==> src/rtl/rom_arb_pkg.sv <==
// Shared types and defaults for the ROM round-robin arbiter.
//   state_t    : transaction FSM states (IDLE -> READ -> RESP)
//   *_DEF      : default address/data widths and populated ROM depth
//   ID_W       : width of the requester index carried on the response
package rom_arb_pkg;

    typedef enum logic [1:0] {
        IDLE,
        READ,
        RESP
    } state_t;

    localparam int ADDR_W_DEF = 13;
    localparam int DATA_W_DEF = 8;
    localparam int DEPTH_DEF  = 256;
    localparam int ID_W       = 2;

endpackage

==> src/rtl/rom_rr_arbiter_rr_pick.sv <==
// rr_pick: combinational round-robin selector.
//   valid     : per-requester valid vector
//   rr_ptr    : index with highest priority this round
//   grant     : one-hot grant (zero when nothing is valid)
//   grant_idx : index of the granted requester
//   any_valid : at least one requester is valid
module rr_pick
    import rom_arb_pkg::*;
#(
    parameter int NUM_REQ = 2
) (
    input  logic [NUM_REQ-1:0] valid,
    input  logic [ID_W-1:0]    rr_ptr,
    output logic [NUM_REQ-1:0] grant,
    output logic [ID_W-1:0]    grant_idx,
    output logic               any_valid
);

    always_comb begin
        int unsigned idx;
        logic        found;
        grant     = '0;
        grant_idx = '0;
        found     = 1'b0;
        for (int unsigned k = 0; k < NUM_REQ; k++) begin
            // Walk upward from rr_ptr; one subtraction wraps any NUM_REQ.
            idx = 32'(rr_ptr) + k;
            if (idx >= NUM_REQ) begin
                idx = idx - NUM_REQ;
            end
            if (!found && valid[idx]) begin
                found      = 1'b1;
                grant[idx] = 1'b1;
                grant_idx  = ID_W'(idx);
            end
        end
        any_valid = found;
    end

endmodule

==> src/rtl/rom_rr_arbiter.sv <==
// rom_rr_arbiter: shares one combinational ROM between NUM_REQ requesters.
// Requests are granted round-robin, the ROM is driven for exactly one cycle,
// and the registered byte is returned on a shared response channel tagged
// with the requester id.
//   clk, rst            : clock, synchronous active-high reset
//   req_valid/req_ready : per-requester request handshake
//   req_addr            : packed addresses, requester i at [i*ADDR_W +: ADDR_W]
//   rsp_valid/rsp_ready : response handshake
//   rsp_data/id/err     : returned byte, owning requester, out-of-range flag
//   rom_addr/read/ena   : ROM control, active only in the READ cycle
//   rom_data            : ROM output (may float while not enabled)
// Optional: define ROM_ARB_PARITY_EN to add rsp_parity (XOR of rsp_data).
module rom_rr_arbiter
    import rom_arb_pkg::*;
#(
    parameter int NUM_REQ = 2,
    parameter int ADDR_W  = ADDR_W_DEF,
    parameter int DATA_W  = DATA_W_DEF,
    parameter int DEPTH   = DEPTH_DEF
) (
    input  logic                      clk,
    input  logic                      rst,
    input  logic [NUM_REQ-1:0]        req_valid,
    output logic [NUM_REQ-1:0]        req_ready,
    input  logic [NUM_REQ*ADDR_W-1:0] req_addr,
    output logic                      rsp_valid,
    input  logic                      rsp_ready,
    output logic [DATA_W-1:0]         rsp_data,
    output logic [ID_W-1:0]           rsp_id,
    output logic                      rsp_err,
    output logic [ADDR_W-1:0]         rom_addr,
    output logic                      rom_read,
    output logic                      rom_ena,
    input  logic [DATA_W-1:0]         rom_data
`ifdef ROM_ARB_PARITY_EN
    ,
    output logic                      rsp_parity
`endif
);

    state_t              state;
    state_t              state_nx;
    logic [ID_W-1:0]     rr_ptr;
    logic [ADDR_W-1:0]   addr_q;
    logic [ID_W-1:0]     id_q;
    logic [ADDR_W-1:0]   rom_addr_q;
    logic [NUM_REQ-1:0]  grant;
    logic [ID_W-1:0]     grant_idx;
    logic                any_valid;
    logic [ADDR_W-1:0]   sel_addr;
    logic                in_range;

    rr_pick #(
        .NUM_REQ (NUM_REQ)
    ) u_rr_pick (
        .valid     (req_valid),
        .rr_ptr    (rr_ptr),
        .grant     (grant),
        .grant_idx (grant_idx),
        .any_valid (any_valid)
    );

    always_comb begin
        sel_addr = '0;
        for (int unsigned i = 0; i < NUM_REQ; i++) begin
            if (grant[i]) begin
                sel_addr = req_addr[i*ADDR_W +: ADDR_W];
            end
        end
    end

    assign in_range = (32'(addr_q) < 32'(DEPTH));

    // ROM address shows addr_q only while reading; otherwise it holds the
    // address of the last read so the ROM pins do not toggle in IDLE.
    assign rom_addr = (state == READ) ? addr_q : rom_addr_q;

    always_ff @(posedge clk) begin
        if (rst) begin
            state <= IDLE;
        end else begin
            state <= state_nx;
        end
    end

    always_comb begin
        state_nx  = state;
        req_ready = '0;
        rom_read  = 1'b0;
        rom_ena   = 1'b0;
        rsp_valid = 1'b0;
        case (state)
            IDLE: begin
                // Gated by rst so no handshake appears to complete on a
                // reset edge.
                if (any_valid && !rst) begin
                    req_ready = grant;
                    state_nx  = READ;
                end
            end
            READ: begin
                rom_read = in_range;
                rom_ena  = in_range;
                state_nx = RESP;
            end
            RESP: begin
                rsp_valid = 1'b1;
                if (rsp_ready) begin
                    state_nx = IDLE;
                end
            end
            default: state_nx = IDLE;
        endcase
    end

    always_ff @(posedge clk) begin
        if (rst) begin
            rr_ptr     <= '0;
            addr_q     <= '0;
            id_q       <= '0;
            rom_addr_q <= '0;
            rsp_data   <= '0;
            rsp_id     <= '0;
            rsp_err    <= 1'b0;
`ifdef ROM_ARB_PARITY_EN
            rsp_parity <= 1'b0;
`endif
        end else begin
            if (state == IDLE && any_valid) begin
                addr_q <= sel_addr;
                id_q   <= grant_idx;
            end
            if (state == READ) begin
                rom_addr_q <= addr_q;
                rsp_id     <= id_q;
                rr_ptr     <= (id_q == ID_W'(NUM_REQ - 1)) ? '0 : id_q + ID_W'(1);
                if (in_range) begin
                    rsp_data <= rom_data;
                    rsp_err  <= 1'b0;
`ifdef ROM_ARB_PARITY_EN
                    rsp_parity <= ^rom_data;
`endif
                end else begin
                    rsp_data <= '0;
                    rsp_err  <= 1'b1;
`ifdef ROM_ARB_PARITY_EN
                    rsp_parity <= 1'b0;
`endif
                end
            end
        end
    end

endmodule

==> config.mk <==
export PLATFORM = ihp-sg13g2
export DESIGN_NAME = rom_rr_arbiter
export DESIGN_NICKNAME = d
export VERILOG_FILES = /design/src/rtl/rom_arb_pkg.sv /design/src/rtl/rom_rr_arbiter_rr_pick.sv /design/src/rtl/rom_rr_arbiter.sv
export SDC_FILE = /design/constraint.sdc
export NUM_CORES = 1
export LEC_CHECK = 0
export ABC_AREA = 0
export BUFFER_PORTS_ARGS = -buffer_cell sg13g2_buf_2
export CAP_MARGIN = 30
export CORE_MARGIN = 18
export CORE_UTILIZATION = 25
export DETAILED_ROUTE_END_ITERATION = 10
export PLACE_DENSITY_LB_ADDON = 0.08
export SLEW_MARGIN = 10
export SYNTH_ARGS = -nofsm -noshare
export SYNTH_HDL_FRONTEND = slang
export SYNTH_SLANG_ARGS = --single-unit
==> constraint.sdc <==
create_clock -name clk -period 1.9 [get_ports clk]
set_input_delay 0.19 -clock clk [delete_from_list [all_inputs] [get_ports clk]]
set_output_delay 0.19 -clock clk [all_outputs]
set_load 0.005 [all_outputs]
Yosys cells after proc, flatten, opt, wreduce, memory -nomap -nowiden
Cells that the tools add are included.

cells by class
  reductions and logical operators = 9
  $lt $le $gt $ge = 7
  $add $sub $neg = 4
  bitwise gates (word level) = 1
  equal/unequal tests = 5
  muxes and demuxes = 29

operators with widths
  kind                   count
  $ge 32x1->1 const B    2
  $lt 32x2->1 const B    2
  $mux 32                2
  $mux 13                3
  $ge 32x2->1 const B    1
  $sub 32x2->32 const B  1
  $mux 2                 9
  $lt 13x9->1 const B    1
  $mux 1                 11
  $mux 8                 1
  $pmux 2 s3             1
  $logic_and 1x1->1      5
  $eq 2x1->1 const B     2
  $ne 2x2->1 const B     2
  $add 2x1->3 const B    1
  $sub 2x2->3 const B    1
  $add 2x1->2 const B    1
  $demux 1 s1            2
  $eq 2x2->1 const B     1
  $ge 2x2->1 const B     1
  $logic_not 1->1        2
  $logic_not 2->1        1
  $or 2x2->2             1
  $reduce_and 2->1       1

word-level totals
  input port bits = 39
  register bits after elaboration = 43
  word-level logic and storage cells = 63
  output and inout port bits = 29

Depth between registers and ports, before layout
Gate-level depths: netlist (run 1).

  depth after elaboration = 11
  mapped depth = 6

Cells and area by module
From an unflattened synthesis (run 1), not the netlist that was laid out.

second synthesis, totals
  cell total of the unflattened synthesis = 219
  area total of the unflattened synthesis = 3942.7 µm²

by module, submodules not included
  module          instances  seq. area each (µm²)  cells an instance  area each (µm²)
  rom_rr_arbiter  1          2106.5                211                3871.9
  rr_pick         1          0.0                   8                  70.8

Least setup slack after synthesis (run 1)
No wires, ideal clock.

  path type = in2out
  start point = input port req_valid[1]
  end point = output port req_ready[0]
  data required time = 1.710 ns
  arrival time = 0.746 ns
  cell stages on the path = 5
  path buffers = 2
  setup slack = 0.964 ns
  cell sequence = buf_8 o21ai_1 buf_8 nand2_1 nor3_1

between the ends
  cells in the longest elaborated chain, start to end = 9
  elaborated cells on any way between the ends = 14
  classes of those cells = mux (10); bitwise (1); reduce/logical (3)

ends and longest elaborated chain
  what                                        RTL line                      source
  start, declared                             rom_rr_arbiter.sv:23          input logic [NUM_REQ-1:0] req_valid,
  $mux 1 (not written as such) (2 in series)  rom_rr_arbiter_rr_pick.sv:31  if (!found && valid[idx]) begin
  $mux 1                                      rom_rr_arbiter_rr_pick.sv:31
  $logic_not 1->1                             rom_rr_arbiter_rr_pick.sv:31
  $logic_and 1x1->1                           rom_rr_arbiter_rr_pick.sv:31
  $mux 1                                      rom_rr_arbiter_rr_pick.sv:31
  $logic_and 1x1->1                           rom_rr_arbiter.sv:96          if (any_valid && !rst) begin
  $mux 2 (*)                                  rom_rr_arbiter.sv:96
  $mux 2 (*)                                  rom_rr_arbiter.sv:92          case (state)
  end, declared                               rom_rr_arbiter.sv:24          output logic [NUM_REQ-1:0] req_ready,

Every way passes the cells marked *; elsewhere a longest branch is shown, timed or not. The select of a mux whose other input is x is not followed.

Final worst setup path (run 1)
  start point = register state[0]
  end point = output port rom_read

between the ends
  cells in the longest elaborated chain, start to end = 2

ends and longest elaborated chain
  what                    RTL line              source
  start, declared         rom_rr_arbiter.sv:41  state_t state;
  start signal, assigned  rom_rr_arbiter.sv:82  state <= state_nx;
  $eq 2x1->1              rom_rr_arbiter.sv:92
  $mux 1                  rom_rr_arbiter.sv:92
  end, declared           rom_rr_arbiter.sv:32  output logic rom_read,

Every way passes these cells.

==> key figures, run 1 <==
Floorplanning
  • Num tapcells: 0
  • Rows: 33
  • Die area: 26200 µm²
  • Initial Util: 0.253
  • Die X: between 150 and 200 µm
  • Total core area: between 15000 and 20000 µm²
  • Top Ports: around 70
  • Die height: about 160 µm

Cells and area
  • Multi-input logic area: 1530 µm²
  • Fin nets: around 380
  • Post-route cell area: 4990 µm²
  • Antenna Cells: 0
  • Filler Cells Inserted: approximately 1100
  • FF+latch area: between 2000 and 2500 µm²
  • Non-Filler Instances: between 300 and 400
  • Final Util: 0.319
  • Area grow syn2layout: 26.1%
  • Share of layout cells above drive strength 1: 0.224

Placement
  • # placed instances: 334
  • Final RePlAce weighted congestion: between 0.4 and 0.5
  • Number of port buffers: 67
  • Placed Area: around 4800 µm²
  • Detailed placement HPWL: 7370 µm

Clocking
  • Postcts setup bufs: 0
  • Maximum clock path buffer count: 2
  • CTS tree: done
  • Clock latency on the worst-skew pair: roughly 0.23 ns
  • Clk sink count: 43
  • Num CTS Buffers: 9
  • CTS H-tree lvls: 3
  • # resized after CTS: 0
  • CTS root buffer: buf_4
  • Reg clk slew, reported paths: around 0.050 ns
  • Post-CTS Hold Buffers: 0

Setup path
  • Worst flop-to-flop path endpoint: addr_q[12]
  • Worst r2r src: rr_ptr[1]
  • Worst-path fanout max: 8
  • R2R setup slack: about 0.75 ns
  • Worst EP required: ~1.7 ns
  • Worst r2r path cells: 4
  • WP data arrival: around 1.2 ns
  • Crit. End Element: output pin
  • Worst Setup SP: state[0]
  • Setup crit start kind: register
  • CP Class: reg -> out
  • Crit path to: rom_read

Logic synthesis
  • Synth warnings: 1
  • Synth top area cells: dfrbpq_1 (53%), a221oi_1 (9.5%), mux2_1 (6.0%), a21oi_1 (3.4%), and2_1 (3.4%)
  • Primary FF master, synth: dfrbpq_1
  • Mapped Cells: around 220
  • Most frequent cell after synthesis: dfrbpq_1
  • Compound-Gate Fraction of Synth Area: 0.137
  • Post-synthesis mux area share: 0.0597
  • Area leader, netlist: dfrbpq_1
  • Post-synthesis xor/xnor area fraction: 0
  • Share of the synthesized area in the top cell type: 0.533
  • Top post-synthesis cells by count: dfrbpq_1 (43), a221oi_1 (26), inv_1 (16)
  • Sequential share of the synthesized area: 0.533
  • Synth Cell Area: approximately 4000 µm²
  • Simple-gate share of the synthesized area: 0.191
  • Netlist cell types: 23
  • Largest family of logic cells by synthesized area: simple AND/OR/NAND/NOR gates
  • #FFs+latches synth: 43
  • Syn avg cell area: approximately 18 µm²

Min path
  • Hold Startpoint: rom_data[3]
  • Worst Hold Class: in -> reg

Global route
  • GRT Overall Usage: 0.0484
  • Vias in the first global route: roughly 2000
  • Global-route wire length before repair: approximately 14000 µm
  • Total gr overflow: 0
  • Initial antenna violation count: 0
  • Largest net degree at the start of global routing: 9

Drt
  • Remaining antenna violation count after routing: 0
  • DR pass1 iterations: 4
  • DR vias: 1799
  • Initial drt markers: slightly below 60
  • Final WL: around 9200 µm
  • Drt drc: 0
  • Avg Vias per Cell: slightly above 5
  • WL/cell: approximately 26 µm

Timing
  • Max-fanout violation count: 0
  • Fin. Hold Viols: 0
  • Max Fclk: 710 MHz
  • RSZ-0062 raised after global routing: no
  • Final worst-path cycle share: 0.742
  • Least-Margin Pin Slew: around 0.37 ns
  • Tmin final: 1.41 ns
  • Setup TNS Final: 0 ns
  • Clock skew: roughly 0.0024 ns
  • Worst rel slew slack: 0.852
  • Final setup viols: 0
  • Slew Viols, Final: 0
  • Hold Worst Slack: 0.140 ns

Pwr
  • Static leakage: slightly below 700 nW
  • Worst vdd ir: 5330 µV
  • P per Cell Area: around 400 nW/µm²

Job
  • Max Cap Viol: 0

Outcome
  • Status: finished clean
==> through the flow <==
step	power, mW	setup WS (ns)
final	1.98	0.491
after detailed placement	1.61	0.637
after CTS	2.01	0.443
after global placement	1.61	0.650
after floorplan	1.50	0.964
after global routing	2.08	0.343
==> worst min path at each step <==
| stage | end | slack, ns | cells after the start |
|---|---|---|---|
| 2_1_floorplan | addr_q[1] | 0.28 | 2 |
| 3_3_place_gp | rsp_data[7] | 0.28 | 2 |
| 3_5_place_dp | rsp_data[7] | 0.29 | 2 |
| 4_1_cts | rsp_data[3] | 0.13 | 3 |
| 5_1_grt | rsp_data[0] | 0.11 | 3 |
| 6_report | rsp_data[3] | 0.14 | 3 |
==> routing by layer <==
| metal | track usage | wire length (µm) |
|---|---|---|
| Metal2 | 0.120 | 5170 |
| Metal3 | 0.0788 | 3980 |
| Metal4 | 0 | 3 |
| Metal5 | 0 | 0 |
==> where the power goes <==
group          switching [mW]  internal [mW]
clock                   0.215          0.182
sequential             0.0218           1.30
combinational           0.141          0.121
==> final cells by class <==
class,count,area share
clock buffers,9,0.0262
clock inverters,5,0.00546
inverters,16,0.0175
multi-input cells,140,0.307
flip-flops and latches,43,0.422
tie cells,43,0.0626
repair buffers,92,0.159
==> worst max-delay path, stage by stage (launching register included) <==
cell and delay [ns]:
dfrbpq_1 0.22, nor2b_1 0.31, buf_1 0.21, and3_1 0.16, buf_2 0.08
==> flip-flops by register name, summed over array words and instances (netlist names) <==
signal and count:
addr_q 13, id_q 2, rom_addr_q 13, rr_ptr 2
rsp_data 8, rsp_err 1, rsp_id 2, state 2
==> logic make-up after synthesis <==
kind of cell	count (synthesis)
simple gates	83
compound gates	44
flops	43
buf+inv	37
mux	13
other cells	1
==> placed cells by master, fill, tap and decap left out, drive strengths merged <==
cell type / instances
buf: 101
dfrbpq: 43
tiehi: 43
a221oi: 26
inv: 21
nand2: 15
nor2b: 15
a21oi: 15
and2: 15
nand3: 14
mux2: 13
nand4: 9
nand2b: 4
nor2: 4
o21ai: 3
nor3: 3
nor4: 1
and3: 1
nand3b: 1
or2: 1
(Power assumes the default switching activity.)
==> run 2: changes to the inputs <==
Settings changed: ABC_AREA 0 to 1.
Clock period 1.9 ns to 1.3 ns, I/O delays scaled along.
==> key figures, run 2 <==
Logic synthesis
  • Simple-gate share of the synthesized area: 0.335
  • Primary FF master, synth: dfrbpq_1
  • Post-synthesis mux area share: 0
  • Area leader, netlist: dfrbpq_1
  • Mapped Cells: 271
  • Sequential share of the synthesized area: 0.528
  • Post-synthesis xor/xnor area fraction: 0
  • Most frequent cell after synthesis: nand2_1
  • Top post-synthesis cells by count: nand2_1 (94), dfrbpq_1 (43), nor2_1 (33)
  • Synth Cell Area: between 3000 and 4000 µm²
  • Netlist cell types: 24
  • #FFs+latches synth: between 40 and 50
  • Compound-Gate Fraction of Synth Area: 0.0710
  • Largest family of logic cells by synthesized area: simple AND/OR/NAND/NOR gates
  • Synth warnings: 1
  • Share of the synthesized area in the top cell type: 0.528
  • Syn avg cell area: between 10 and 15 µm²
  • Synth top area cells: dfrbpq_1 (53%), nand2_1 (17%), nor2_1 (6.0%), a21oi_1 (5.5%), nor2b_1 (3.2%)

Timing
  • Final setup viols: 0
  • Setup TNS Final: 0 ns
  • Least-Margin Pin Slew: 0.269 ns
  • Max-fanout violation count: 0
  • Final worst-path cycle share: 0.915
  • Clock skew: 0.00659 ns
  • Final WS setup: 0.110 ns
  • Worst rel slew slack: 0.893
  • Fin. Hold Viols: 0
  • Tmin final: around 1.2 ns
  • Hold Worst Slack: between 0.07 and 0.08 ns
  • RSZ-0062 raised after global routing: yes
  • Slew Viols, Final: 0
  • Max Fclk: around 840 MHz

Floorplanning
  • Total core area: 15700 µm²
  • Num tapcells: 0
  • Die area: about 26000 µm²
  • Die height: between 150 and 200 µm
  • Top Ports: 68
  • Die X: about 160 µm
  • Rows: 33
  • Initial Util: 0.254

Clocking
  • Clock latency on the worst-skew pair: 0.24 ns
  • Clk sink count: between 40 and 50
  • Postcts setup bufs: 0
  • Num CTS Buffers: 9
  • Reg clk slew, reported paths: approximately 0.05 ns
  • CTS H-tree lvls: 3
  • Maximum clock path buffer count: 2
  • CTS tree: done
  • CTS root buffer: buf_4

Job
  • Max Cap Viol: 0

Drt
  • Initial drt markers: between 50 and 60
  • Avg Vias per Cell: 4.60
  • DR pass1 iterations: 4
  • WL/cell: 21.3 µm
  • Metal3 WL: between 4000 and 5000 µm
  • DR vias: roughly 1900
  • Final WL: 8670 µm
  • Drt drc: 0
  • DRT Metal2 WL: 4490 µm
  • Remaining antenna violation count after routing: 0
  • Metal4 routed wirelength: roughly 13 µm

Outcome
  • Status: finished clean

Global route
  • Total gr overflow: 0
  • Vias in the first global route: around 2000
  • GRT Overall Usage: 0.0464
  • Initial antenna violation count: 0
  • Largest net degree at the start of global routing: 9
  • Global-route wire length before repair: about 13000 µm

Setup path
  • Crit. End Element: output pin
  • Worst EP required: 1.17 ns
  • CP Class: reg -> out
  • Setup crit start kind: register
  • Worst-path fanout max: 7
  • WP data arrival: between 1 and 1.5 ns

Placement
  • Pre-CTS WS: approximately 0.18 ns
  • Number of port buffers: 67
  • Detailed placement HPWL: around 7000 µm
  • # placed instances: between 300 and 400
  • Final RePlAce weighted congestion: between 0.4 and 0.5

Cells and area
  • Commonest cells after routing, fill and taps aside: nand2_1 (93), buf_2 (69), dfrbpq_1 (43), tiehi (43), nor2_1 (33)
  • Commonest non-fill, non-tap cell in the layout: nand2_1
  • Filler Cells Inserted: about 1100
  • Multi-input logic area: approximately 1600 µm²
  • Antenna Cells: 0
  • Non-Filler Instances: between 400 and 500
  • Share of layout cells above drive strength 1: 0.224
  • Final Util: 0.325
  • Fin nets: 442
  • FF+latch area: about 2100 µm²
  • Area grow syn2layout: 27.7%
  • Top Registers: addr_q (13), rom_addr_q (13), rsp_data (8)

Pwr
  • Sw frac: 0.197
  • Logic pwr share: 0.137
  • Share of power burned in registers: 0.662
  • Static leakage: ~670 nW
  • Psw: 0.573 mW
  • P_int: about 2.3 mW
  • P per Cell Area: approximately 570 nW/µm²
  • Worst vdd ir: ~6000 µV
  • Fraction of power consumed by the clock network: 0.201

Min path
  • Worst Hold Class: in -> reg
==> run 2: final cells by class <==
class / instances / share of cell area
Clock buffer: 9 / 0.0257
Clock inverter: 5 / 0.00535
Inverter: 13 / 0.0167
Multi-Input combinational cell: 201 / 0.319
Sequential cell: 43 / 0.414
Tie cell: 43 / 0.0613
Timing Repair Buffer: 92 / 0.159
==> run 2: power by group through the flow <==
stage / clock [mW] / sequential, mW / combinational (mW)
2_1_floorplan: 0 / 1.95 / 0.258
3_3_place_gp: 0 / 1.96 / 0.408
6_report: 0.585 / 1.93 / 0.400
5_1_grt: 0.674 / 1.94 / 0.462
3_5_place_dp: 0 / 1.96 / 0.406
4_1_cts: 0.616 / 1.93 / 0.408
==> run 2: critical path: stages (launching register included) <==
cell and delay (ns):
dfrbpq_1 0.22, nor2_1 0.10, o21ai_1 0.12, inv_4 0.08
nand2_2 0.10, nor2_1 0.10, buf_2 0.11
==> run 2: final timing paths <==
| kind | start | to | slack, ns | depth (start not counted) |
|---|---|---|---|---|
| setup / recovery | state[1] | req_ready[1] | 0.11 | 6 |
| hold / removal | rom_data[4] | rsp_data[4] | 0.08 | 3 |
| setup reg to reg | state[1] | addr_q[7] | 0.20 | 8 |
| hold reg to reg | rsp_id[1] | rsp_id[1] | 0.30 | 2 |
==> run 2: through the flow <==
step	cell area, µm²	total power, mW
after detailed placement	4920	2.36
after CTS	5080	2.95
after global routing	5090	3.07
after floorplan	4290	2.20
after global placement	4920	2.36
final	5090	2.92
==> run 2: what timing repair did <==
action                                 4_1_cts  5_1_grt
hold buffers                                 0        0
setup endpoints to repair                    0       12
gates resized for setup                      0        5
endpoints found under the hold margin        0        0
==> run 2: kinds of logic (layout without fill, tap and decap cells) <==
| family | after synthesis | in the layout |
|---|---|---|
| buffers and inverters | 26 | 119 |
| other | 1 | 43 |
| flip-flops | 43 | 43 |
| AO/OA/AOI/OAI | 30 | 30 |
| AND/OR/NAND/NOR | 171 | 171 |
==> run 2: metal layers <==
metal,track usage,up-vias,part of all wire
Metal5,0,-,0
Metal4,0,0,0.0015
Metal3,0.0776,2,0.48
Metal2,0.112,759,0.52
Metal1,-,1105,-
